### src/rtl/regfile_stack_pkg.sv
// Shared definitions for the stacked register file and its command sequencer.
// The bank-switch command encoding lives here so both sides agree on it.
package regfile_stack_pkg;

    typedef enum logic [1:0] {
        CMD_NONE = 2'b00,
        CMD_PUSH = 2'b01,
        CMD_POP  = 2'b10
    } cmd_t;

    typedef enum logic [1:0] {
        ST_IDLE   = 2'b00,
        ST_CMD    = 2'b01,
        ST_SETTLE = 2'b10
    } ctrl_state_t;

endpackage

### src/rtl/regfile_stack_ctrl.sv
// Turns push/pop requests into single-cycle bank-switch commands for the stacked
// register file, tracking depth, guarding overflow/underflow and stalling the core.
module regfile_stack_ctrl
    import regfile_stack_pkg::*;
#(
    parameter int LEVELS = 4,
    parameter int DW     = $clog2(LEVELS)
) (
    input  logic          i_clk,
    input  logic          i_reset,
    input  logic          i_push_valid,
    output logic          o_push_ready,
    input  logic          i_pop_valid,
    output logic          o_pop_ready,
    input  logic          i_err_clr,
    output logic [1:0]    o_command,
    output logic          o_stall,
    output logic [DW-1:0] o_depth,
    output logic          o_full,
    output logic          o_empty,
    output logic          o_overflow,
    output logic          o_underflow,
    output logic [1:0]    o_dbg_state
);

    localparam logic [DW-1:0] MAX_DEPTH = DW'(LEVELS - 1);

    ctrl_state_t   state_q, state_d;
    cmd_t          command_q, command_d;
    logic [DW-1:0] depth_q, depth_d;
    logic          overflow_q, overflow_d;
    logic          underflow_q, underflow_d;

    logic idle;
    logic full;
    logic empty;
    logic push_acc;
    logic pop_acc;

    // Handshake: a request transfers on an edge where its valid and ready are
    // both high; valid must then be held until that edge. Readies are high only
    // in IDLE, and pop_ready also drops while a push is pending so push wins.
    assign idle         = (state_q == ST_IDLE);
    assign o_push_ready = idle;
    assign o_pop_ready  = idle && !i_push_valid;

    assign full     = (depth_q == MAX_DEPTH);
    assign empty    = (depth_q == '0);
    assign push_acc = i_push_valid && o_push_ready;
    assign pop_acc  = i_pop_valid && o_pop_ready;

    always_comb begin
        state_d     = state_q;
        command_d   = CMD_NONE;
        depth_d     = depth_q;
        overflow_d  = i_err_clr ? 1'b0 : overflow_q;
        underflow_d = i_err_clr ? 1'b0 : underflow_q;

        unique case (state_q)
            ST_IDLE: begin
                if (push_acc) begin
                    if (full) begin
                        overflow_d = 1'b1;
                    end else begin
                        state_d   = ST_CMD;
                        command_d = CMD_PUSH;
                        depth_d   = depth_q + 1'b1;
                    end
                end else if (pop_acc) begin
                    if (empty) begin
                        underflow_d = 1'b1;
                    end else begin
                        state_d   = ST_CMD;
                        command_d = CMD_POP;
                        depth_d   = depth_q - 1'b1;
                    end
                end
            end
            ST_CMD:    state_d = ST_SETTLE;
            ST_SETTLE: state_d = ST_IDLE;
            default:   state_d = ST_IDLE;
        endcase
    end

    always_ff @(posedge i_clk) begin
        if (!i_reset) begin
            state_q     <= ST_IDLE;
            command_q   <= CMD_NONE;
            depth_q     <= '0;
            overflow_q  <= 1'b0;
            underflow_q <= 1'b0;
        end else begin
            state_q     <= state_d;
            command_q   <= command_d;
            depth_q     <= depth_d;
            overflow_q  <= overflow_d;
            underflow_q <= underflow_d;
        end
    end

    assign o_command   = command_q;
    assign o_stall     = !idle;
    assign o_depth     = depth_q;
    assign o_full      = full;
    assign o_empty     = empty;
    assign o_overflow  = overflow_q;
    assign o_underflow = underflow_q;
    assign o_dbg_state = state_q;

endmodule

### config.mk
export PLATFORM = asap7
export DESIGN_NAME = regfile_stack_ctrl
export DESIGN_NICKNAME = d
export VERILOG_FILES = /design/src/rtl/regfile_stack_pkg.sv /design/src/rtl/regfile_stack_ctrl.sv
export SDC_FILE = /design/constraint.sdc
export NUM_CORES = 1
export LEC_CHECK = 0
export BUFFER_PORTS_ARGS = -buffer_cell BUFx2_ASAP7_75t_R
export CORE_AREA = 1 1 5.1 5.3
export CORNER = BC
export DETAILED_ROUTE_END_ITERATION = 8
export DIE_AREA = 0 0 6.1 6.3
export HOLD_SLACK_MARGIN = 8.0
export SYNTH_ARGS = -nofsm -noshare
export SYNTH_HDL_FRONTEND = slang
export SYNTH_SLANG_ARGS = --single-unit
### constraint.sdc
# times in ps, capacitances in fF
create_clock -name i_clk -period 120 [get_ports i_clk]
set_input_delay 24 -clock i_clk [delete_from_list [all_inputs] [get_ports i_clk]]
set_output_delay 24 -clock i_clk [all_outputs]
set_load 5 [all_outputs]
; Word-level counts from Yosys, hierarchy flattened
; Index checks and enable logic that the tools add are counted.
[word_totals]
regBits = 8
elab_cells = 47
[op_classes]
n_addsub = 2
n_eq_ne = 7
n_mux = 22
n_reduce_logical = 11
[op_table]
columns = operator, count
row1 = 2-to-1 mux 2 bit, 11
row2 = 2-to-1 mux 1 bit, 10
row3 = logical NOT 2 bit, 2
row4 = case mux 2 bit (2 select lines), 1
row5 = AND reduction 4 bit, 1
row6 = logical AND 1 bit, 3
row7 = "inequality test 3 x 1 -> 1 bit, second input constant", 1
row8 = "inequality test 3 x 2 -> 1 bit, second input constant", 1
row9 = "inequality test 3 bit, second input constant", 1
row10 = AND reduction 3 bit, 1
row11 = "adder 2 x 1 -> 2 bit, second input constant", 1
row12 = "equality test 2 x 1 -> 1 bit, second input constant", 1
row13 = "equality test 2 bit, second input constant", 1
row14 = logical NOT 1 bit, 2
row15 = "inequality test 2 x 1 -> 1 bit, second input constant", 1
row16 = "inequality test 2 bit, second input constant", 1
row17 = AND reduction 2 bit, 1
row18 = nonzero test 2 bit, 1
row19 = "subtractor 2 x 1 -> 2 bit, second input constant", 1

; Depth between registers and ports, before layout
; Gate-level depths: netlist of the first run.
[logic_depth]
word_depth = 6
mapped_depth = 5
ltp_nobuf = 5

; Worst setup path before layout of the first run
; No wires, ideal clock.
[synth_path]
path_kind = flip-flop to flip-flop
from = register state_q[1], in the netlist o_dbg_state[1]
to = register underflow_q, in the netlist o_underflow
setup_ps = 15.0
arrival_ps = 132.3
required_time_ps = 105.0
setup_slack_ps = -27.4
stages_incl_launch_ff = 6
path_buffers = 0
path_cell_list = DFFHQNx1 -> NAND2x2 -> INVx6 -> AND3x2 -> AND2x2 -> OA21x2
[synth_between]
elab_chain_cells = 6
word_cells_on_any_way = 7
cone_classes = mux: 3 / reduce/logical: 4
[synth_rtl]
columns = element, line
row1 = from (decl), regfile_stack_ctrl.sv:28  ; ctrl_state_t state_q, state_d;
row2 = from (signal assigned), regfile_stack_ctrl.sv:93  ; state_q <= state_d;
row3 = logical NOT 2 bit (*), regfile_stack_ctrl.sv:43  ; assign idle = (state_q == ST_IDLE);
row4 = named net o_push_ready, regfile_stack_ctrl.sv:12  ; output logic o_push_ready,
row5 = logical AND 1 bit, regfile_stack_ctrl.sv:45  ; assign o_pop_ready = idle && !i_push_valid;
row6 = logical AND 1 bit, regfile_stack_ctrl.sv:50  ; assign pop_acc = i_pop_valid && o_pop_ready;
row7 = 2-to-1 mux 1 bit, regfile_stack_ctrl.sv:69  ; end else if (pop_acc) begin
row8 = 2-to-1 mux 1 bit, regfile_stack_ctrl.sv:61  ; if (push_acc) begin
row9 = 2-to-1 mux 1 bit (*), regfile_stack_ctrl.sv:59  ; unique case (state_q)
row10 = to (signal assigned), regfile_stack_ctrl.sv:97  ; underflow_q <= underflow_d;
row11 = to (decl), regfile_stack_ctrl.sv:32  ; logic underflow_q, underflow_d;
; Mark *: on every way through the listed nets, which the timed path passes. The rest lies on a longest branch.
; A chain may end at the register's enable or synchronous reset.

; Final worst setup path of the first run
[layout_path]
from = register state_q[0], in the netlist o_dbg_state[0]
to = output port o_pop_ready
[layout_between]
elab_chain_cells = 2
[layout_rtl]
columns = element, line
row1 = logical NOT 2 bit, regfile_stack_ctrl.sv:43
row2 = logical AND 1 bit, regfile_stack_ctrl.sv:45
row3 = to (decl), regfile_stack_ctrl.sv:14  ; output logic o_pop_ready,
; No other way between the ends.

==> results of run 1 <==
## cells in the final DEF, fill, tap and decap left out, types with 2 or more instances in the layout
cell type and instances:
DFFHQNx1 6, AO21x1 5, NOR2x1 2, AND2x2 2, NAND2x2 3, DFFHQNx2 2
BUFx6f 9, INVx1 6, AND4x2 2, INVx2 3, BUFx3 16, AND3x1 4
BUFx2 10, INVx4 2
## timing repair
action	CTS	global route
setup buffers	7	2
setup endpoints to repair	14	17
gates resized for setup	28	5
pin swaps	6	2
## how the worst min path moves through the flow
stage	from	depth (start not counted)	to
floorplan	i_reset	1	o_command[1]
global placement	i_err_clr	3	o_overflow
detailed placement	i_err_clr	3	o_overflow
CTS	i_reset	2	o_command[1]
global route	i_err_clr	3	o_overflow
finish	i_reset	2	o_command[1]
## state kept, by name, indices dropped and copies added, names as in the netlist
| signal | flops |
|---|---|
| o_command | 2 |
| o_depth | 2 |
| o_dbg_state | 2 |
| o_underflow | 1 |
| o_overflow | 1 |
## layer usage
metal | up-vias | wire length, um | track usage
M5 | 0 | 8 | 0.0403
M4 | 9 | 15 | 0.0264
M2 | 264 | 47 | 0.0954
M3 | 29 | 60 | 0.0757
M7 | - | 0 | 0
M1 | 213 | - | -
M6 | 0 | 0 | 0
## cells by family after synthesis
group                  share of synthesized area
buffers and inverters                      0.131
AND/OR/NAND/NOR                            0.296
AO/OA/AOI/OAI                              0.147
flip-flops                                 0.427
## area by class of cell
cell class,count,area [um2],area share
Clock buffer,4,0.292,0.0287
Multi-Input combinational cell,25,2.65,0.261
Inverter,12,0.729,0.0716
Tap cell,30,0.875,0.0860
Timing Repair Buffer,32,3.27,0.321
Sequential cell,8,2.36,0.232
## where the power goes
part / switching, mW / internal [mW] / total [mW]
Sequential: 0.00768 / 0.110 / 0.118
Clock: 0.0382 / 0.0440 / 0.0822
Combinational: 0.0602 / 0.0636 / 0.124
Total: 0.106 / 0.218 / 0.324
==> flow_summary.json, run 1 <==
{
  "status": "finished with violations",
  "violations": "negative setup slack",
  "cts_max_level": 1,
  "grt_max_degree": 9,
  "grt_overflow": 0,
  "fin_nets": 87,
  "dr.pass1.iters": 2,
  "clockRootBuffer": "BUFx2",
  "synth.area.top_cells": "DFFHQNx1 43%, AO21x1 8.0%, INVx1 8.0%, AND3x1 6.4%, AND2x2 4.8%",
  "hold_class": "in2reg",
  "worstPathArrival_ps": 126,
  "ys_async_sr_fraction": 0,
  "worstSkewPairLatency_ps": 29,
  "numCtsBuffers": 3,
  "power_mw": 0.324,
  "endpoint_kind": "primary output",
  "fp.dieW_um": 6.10,
  "nFillCells": 100,
  "die-area_um2": 38.4,
  "ys_types": 17,
  "dp_hpwl_um": 87.6,
  "crit_start": "o_dbg_state[0]",
  "syn_to_final_growth_pct": 86.1,
  "ios": 18,
  "place_area_um2": 8.21,
  "crit_end": "o_pop_ready",
  "r2r-start": "o_depth[1]",
  "tritoncts": "built",
  "synth_top_area_share": 0.427,
  "io_buffers": 17,
  "p_leak_nw": 7.75,
  "rsz0062_at_grt": "true",
  "whs_ps": 13.3,
  "synth_flop_cell": "DFFHQNx1",
  "wl_per_cell_um": 1.18,
  "crit_family": "flip-flops",
  "max-cap-violations": 0,
  "vias": 515,
  "ys_seq_area_frac": 0.427,
  "power_density_mw_per_mm2": 31800,
  "clockBufferDepth": 2,
  "synth_top_area_cell": "DFFHQNx1",
  "slew_viol_final": 0,
  "diodes": 0,
  "worstReg2RegEnd": "o_depth[0]",
  "ir_drop_v": 0.00589,
  "setup_viol": 14,
  "worstPathRequired_ps": 96,
  "slew_headroom": 0.903,
  "grtUsageTotal": 0.0473,
  "ctsHoldBuffers": 0,
  "synth_cells": 46,
  "r2r_cells": 6,
  "rows": 15,
  "postSynthAreaPerCell_um2": 0.119,
  "grt_pass1_vias": 491,
  "antenna_left": 0,
  "yosysWarnings": 1,
  "ff2ff_setup_slack_ps": -19,
  "place_congestion": 0.480,
  "place_ws_ps": -13.9,
  "ys_seq_elements": 8,
  "vias_per_cell": 4.64,
  "grt_pass1_wl_um": 213,
  "critPathMaxStageDelay_ps": 43,
  "utilization": 0.620,
  "start_util": 0.333,
  "path_class": "reg2out",
  "drt-initial-drc-count": 3,
  "drt_drc_violations_left": 0,
  "cp_cell_sequence": "NAND2x2 -> INVx6 -> AND2x4 -> BUFx6f",
  "fin_tns_setup_ps": -240,
  "crit_slowest_cell": "DFFHQNx1",
  "dp_cells": 98,
  "worstPathMaxFanout": 5,
  "design_area_um2": 10.2,
  "fin_ws_ps": -29.5,
  "finalHoldViolations": 0,
  "path_depth": 4,
  "synth_area_um2": 5.47,
  "cts.sinks": 8,
  "synth.most_common_cell": "INVx1",
  "fin_crit_sh": 1.25,
  "worst-path-buf-inv": 2,
  "drt-total-wl_um": 131,
  "core_um2": 16.4,
  "die_h_um": 6.30,
  "fmax_mhz": 6690,
  "period_needed_ps": 150,
  "start_kind": "register",
  "ys_top_cells_by_count": "10 x INVx1, 8 x DFFHQNx1, 5 x AO21x1",
  "path_clk_slew_ps": 14,
  "instances_no_fill": 111,
  "skew_ps": 2.59,
  "worst_pin_slew_ps": 31.0,
  "drive_gt1_frac": 0.679,
  "syn-num-nets": 51
}
(Power assumes the default switching activity.)
==> inputs of run 2 (changes only) <==
--- a/config.mk
+++ b/config.mk
@@ -11,6 +11,7 @@
 export DETAILED_ROUTE_END_ITERATION = 8
 export DIE_AREA = 0 0 6.1 6.3
 export HOLD_SLACK_MARGIN = 8.0
+export PLACE_DENSITY_LB_ADDON = 0.1
 export SYNTH_ARGS = -nofsm -noshare
 export SYNTH_HDL_FRONTEND = slang
 export SYNTH_SLANG_ARGS = --single-unit
==> flow_summary.json, run 2 (same netlist as run 1, synthesis figures left out) <==
{
  "rsz0062_at_grt": "true",
  "fin_ws_ps": -28.9,
  "path_clk_slew_ps": 11,
  "fp.dieW_um": 6.10,
  "final_cell_mix": "13 x BUFx6f, 13 x BUFx3, 9 x BUFx2, 6 x INVx1, 6 x DFFHQNx1",
  "place_ws_ps": -13.0,
  "ios": 18,
  "numCtsBuffers": 3,
  "m2_length_um": 47,
  "dp_hpwl_um": 90.2,
  "worstPathArrival_ps": 125,
  "endpoint_kind": "primary output",
  "syn_to_final_growth_pct": 91.7,
  "place_congestion": 0.503,
  "p_leak_nw": 8.05,
  "dr.pass1.iters": 2,
  "clockRootBuffer": "BUFx2",
  "m3_length_um": 55,
  "vias_per_cell": 4.49,
  "p_clk_frac": 0.207,
  "fin_crit_sh": 1.24,
  "worstSkewPairLatency_ps": 28,
  "ir_drop_v": 0.00739,
  "hold_class": "in2reg",
  "diodes": 0,
  "cts_max_level": 1,
  "max-cap-violations": 0,
  "vias": 494,
  "pwr-share-seq": 0.363,
  "start_kind": "register",
  "path_class": "reg2out",
  "die-area_um2": 38.4,
  "slew_viol_final": 0,
  "drt-total-wl_um": 125,
  "slew_headroom": 0.894,
  "power_density_mw_per_mm2": 31000,
  "skew_ps": 1.32,
  "worst_pin_slew_ps": 33.8,
  "tritoncts": "built",
  "grt_pass1_wl_um": 216,
  "ff2ff_setup_slack_ps": -18,
  "cts.sinks": 8,
  "grt_overflow": 0,
  "grt_pass1_vias": 523,
  "ctsHoldBuffers": 0,
  "die_h_um": 6.30,
  "worstPathMaxFanout": 3,
  "period_needed_ps": 149,
  "violations": "negative setup slack",
  "fin_nets": 87,
  "core_um2": 16.4,
  "grtUsageTotal": 0.0462,
  "io_buffers": 17,
  "fmax_mhz": 6720,
  "drt-initial-drc-count": 13,
  "start_util": 0.333,
  "worstPathRequired_ps": 96,
  "grt_max_degree": 9,
  "p_int_mw": 0.219,
  "drive_gt1_frac": 0.675,
  "finalHoldViolations": 0,
  "power_mw": 0.325,
  "p_sw_frac": 0.325,
  "wl_per_cell_um": 1.14,
  "power.switching_mw": 0.106,
  "antenna_left": 0,
  "rows": 15,
  "status": "finished with violations",
  "clockBufferDepth": 2,
  "combPwrFrac": 0.430,
  "setup_viol": 16,
  "drt_drc_violations_left": 0,
  "m4WireLength_um": 17
}
## run 2: repair_timing
item,in CTS,in global routing
gates resized for setup,36,5
endpoints found under the setup margin,14,18
setup buffers,7,3
cloned,0,0
pin swaps,6,6
## run 2: area by class of cell
cell class	count	area, um2
sequential	8	2.36
inverter	12	0.744
clock buffer	3	0.219
timing repair buffer	32	3.47
multi-input combinational	25	2.81
fill	84	5.92
tap	30	0.875
## run 2: stage by stage
stage	std cells	hold slack (ps)	TNS [ps]	utilization	area, um2
2_1_floorplan	46	23.5	-88.5	-	5.64
5_1_grt	110	14.4	-308	0.639	10.5
3_5_place_dp	98	45.1	-37.5	0.504	8.27
3_3_place_gp	98	45.0	-35.9	0.504	8.27
4_1_cts	108	14.1	-261	0.622	10.2
6_report	110	15.1	-260	0.639	10.5
## run 2: worst max-delay path: stages (launching register included)
cell      delay, ps
DFFHQNx1         43
NAND2x2          19
BUFx3            18
BUFx3            17
## run 2: final timing paths
kind	from	endpoint	depth (start not counted)
setup / recovery	o_dbg_state[1]	o_stall	3
hold / removal	i_reset	o_command[1]	2
setup reg to reg	o_dbg_state[1]	o_depth[1]	6
hold reg to reg	o_overflow	o_overflow	3
## run 2: power groups by stage
| stage | Sequential, mW | Clock, mW | Combinational (mW) |
|---|---|---|---|
| 2_1_floorplan | 0.122 | 0 | 0.0603 |
| 3_3_place_gp | 0.121 | 0 | 0.0950 |
| 3_5_place_dp | 0.121 | 0 | 0.0944 |
| 4_1_cts | 0.118 | 0.0694 | 0.134 |
| 5_1_grt | 0.118 | 0.0724 | 0.144 |
| 6_report | 0.118 | 0.0674 | 0.140 |
## run 2: routing by layer
metal / global-route usage / up-vias / part of all wire
M2: 0.0871 / 248 / 0.38
M4: 0.0401 / 6 / 0.14
M6: 0 / 0 / 0
M5: 0.0174 / 0 / 0.032
M7: 0 / - / 0
M1: - / 212 / -
M3: 0.0846 / 28 / 0.44
==> inputs of run 3 (changes only) <==
==> constraint.sdc (replaced) <==
# times in ps, capacitances in fF
create_clock -name i_clk -period 145 [get_ports i_clk]
set_input_delay 29 -clock i_clk [delete_from_list [all_inputs] [get_ports i_clk]]
set_output_delay 29 -clock i_clk [all_outputs]
set_load 5 [all_outputs]
==> flow_summary.json, run 3 (same netlist as run 1, synthesis figures left out) <==
{
  "fin_ws_ps": -8.27,
  "vias": 462,
  "rsz0062_at_grt": "true",
  "cts.sinks": 8,
  "place_congestion": 0.492,
  "cp_cell_sequence": "NAND2x2 -> INVx6 -> AND2x4 -> BUFx6f",
  "instances_no_fill": 104,
  "die-area_um2": 38.4,
  "diodes": 0,
  "dp_hpwl_um": 80.7,
  "grt_pass1_vias": 487,
  "skew_ps": 1.17,
  "setup_viol": 4,
  "m2_length_um": 40,
  "die_h_um": 6.30,
  "drt-total-wl_um": 112,
  "antenna_left": 0,
  "worst_pin_slew_ps": 30.4,
  "drt_drc_violations_left": 0,
  "drive_gt1_frac": 0.608,
  "period_needed_ps": 153,
  "ir_drop_v": 0.00670,
  "m4WireLength_um": 19,
  "worstSkewPairLatency_ps": 28,
  "design_area_um2": 9.00,
  "p_leak_nw": 6.05,
  "path_class": "reg2out",
  "mostFrequentLayoutCell": "BUFx3",
  "whs_ps": 20.0,
  "hold_class": "in2reg",
  "start_kind": "register",
  "fin_nets": 81,
  "grt_max_degree": 9,
  "dp_cells": 94,
  "slew_headroom": 0.905,
  "ctsHoldBuffers": 0,
  "worstPathArrival_ps": 124,
  "slew_viol_final": 0,
  "fin_tns_setup_ps": -22.4,
  "worst-path-buf-inv": 2,
  "tritoncts": "built",
  "grtUsageTotal": 0.0414,
  "place_area_um2": 7.68,
  "clockBufferDepth": 2,
  "clockRootBuffer": "BUFx2",
  "m3_length_um": 47,
  "nFillCells": 113,
  "violations": "negative setup slack",
  "finalHoldViolations": 0,
  "path_clk_slew_ps": 11,
  "grt_pass1_wl_um": 192,
  "syn_to_final_growth_pct": 64.5,
  "worstPathMaxFanout": 4,
  "power_density_mw_per_mm2": 27100,
  "status": "finished with violations",
  "rows": 15,
  "dr.pass1.iters": 2,
  "final_cell_mix": "14 x BUFx3, 12 x BUFx2, 7 x INVx1, 6 x DFFHQNx1, 5 x AO21x1",
  "fin_crit_sh": 1.06,
  "core_um2": 16.4,
  "endpoint_kind": "primary output",
  "fp.dieW_um": 6.10,
  "max-cap-violations": 0,
  "ios": 18,
  "vias_per_cell": 4.44,
  "fmax_mhz": 6520,
  "io_buffers": 17,
  "grt_overflow": 0,
  "numCtsBuffers": 3,
  "wl_per_cell_um": 1.08,
  "critPathMaxStageDelay_ps": 43,
  "drt-initial-drc-count": 1,
  "worstPathRequired_ps": 116,
  "crit_family": "flip-flops",
  "start_util": 0.333,
  "cts_max_level": 1,
  "crit_slowest_cell": "DFFHQNx1"
}
run 3: cell types whose count changed in the layout (fill, tap and decap cells not counted), sizes merged:
cell  before  now
BUF       35   29
run 3: power breakdown:
part | switching [mW] | internal (mW) | total, mW | leakage [nW]
Sequential | 0.00605 | 0.0913 | 0.0973 | 1.39
Clock | 0.0283 | 0.0277 | 0.0560 | 0.130
Combinational | 0.0460 | 0.0443 | 0.0903 | 4.53
run 3: layout make-up:
type / count / area (um2) / area share
Multi-Input combinational cell: 25 / 2.54 / 0.282
Sequential cell: 8 / 2.36 / 0.263
Timing Repair Buffer: 26 / 2.32 / 0.258
Tap cell: 30 / 0.875 / 0.0972
Inverter: 12 / 0.685 / 0.0762
Clock buffer: 3 / 0.219 / 0.0243
run 3: through the flow:
step / util / worst slack (ps) / power (mW)
2_1_floorplan: - / 0.324 / 0.148
3_3_place_gp: 0.468 / 11.2 / 0.171
3_5_place_dp: 0.468 / 9.68 / 0.170
4_1_cts: 0.529 / -9.46 / 0.242
5_1_grt: 0.548 / -13.1 / 0.252
6_report: 0.548 / -8.27 / 0.244
run 3: final timing paths:
kind                  start           end  slack (ps)  depth (start not counted)
max reg2reg  o_dbg_state[1]   o_underflow           1                          6
min                 i_reset  o_command[1]          20                          2
max          o_dbg_state[0]   o_pop_ready          -8                          4
min reg2reg      o_overflow    o_overflow          48                          2
run 3: timing repair:
item,4_1_cts,5_1_grt
resized for setup,14,7
pin swaps,3,1
endpoints found under the setup margin,7,9
setup buffers,5,2
run 3: layer usage:
metal	up-vias	part of all wire	track usage
M7	-	0	0
M6	0	0	0
M5	0	0.036	0.0250
M4	11	0.17	0.0378
M3	34	0.42	0.0700
M2	217	0.36	0.0749
M1	200	-	-
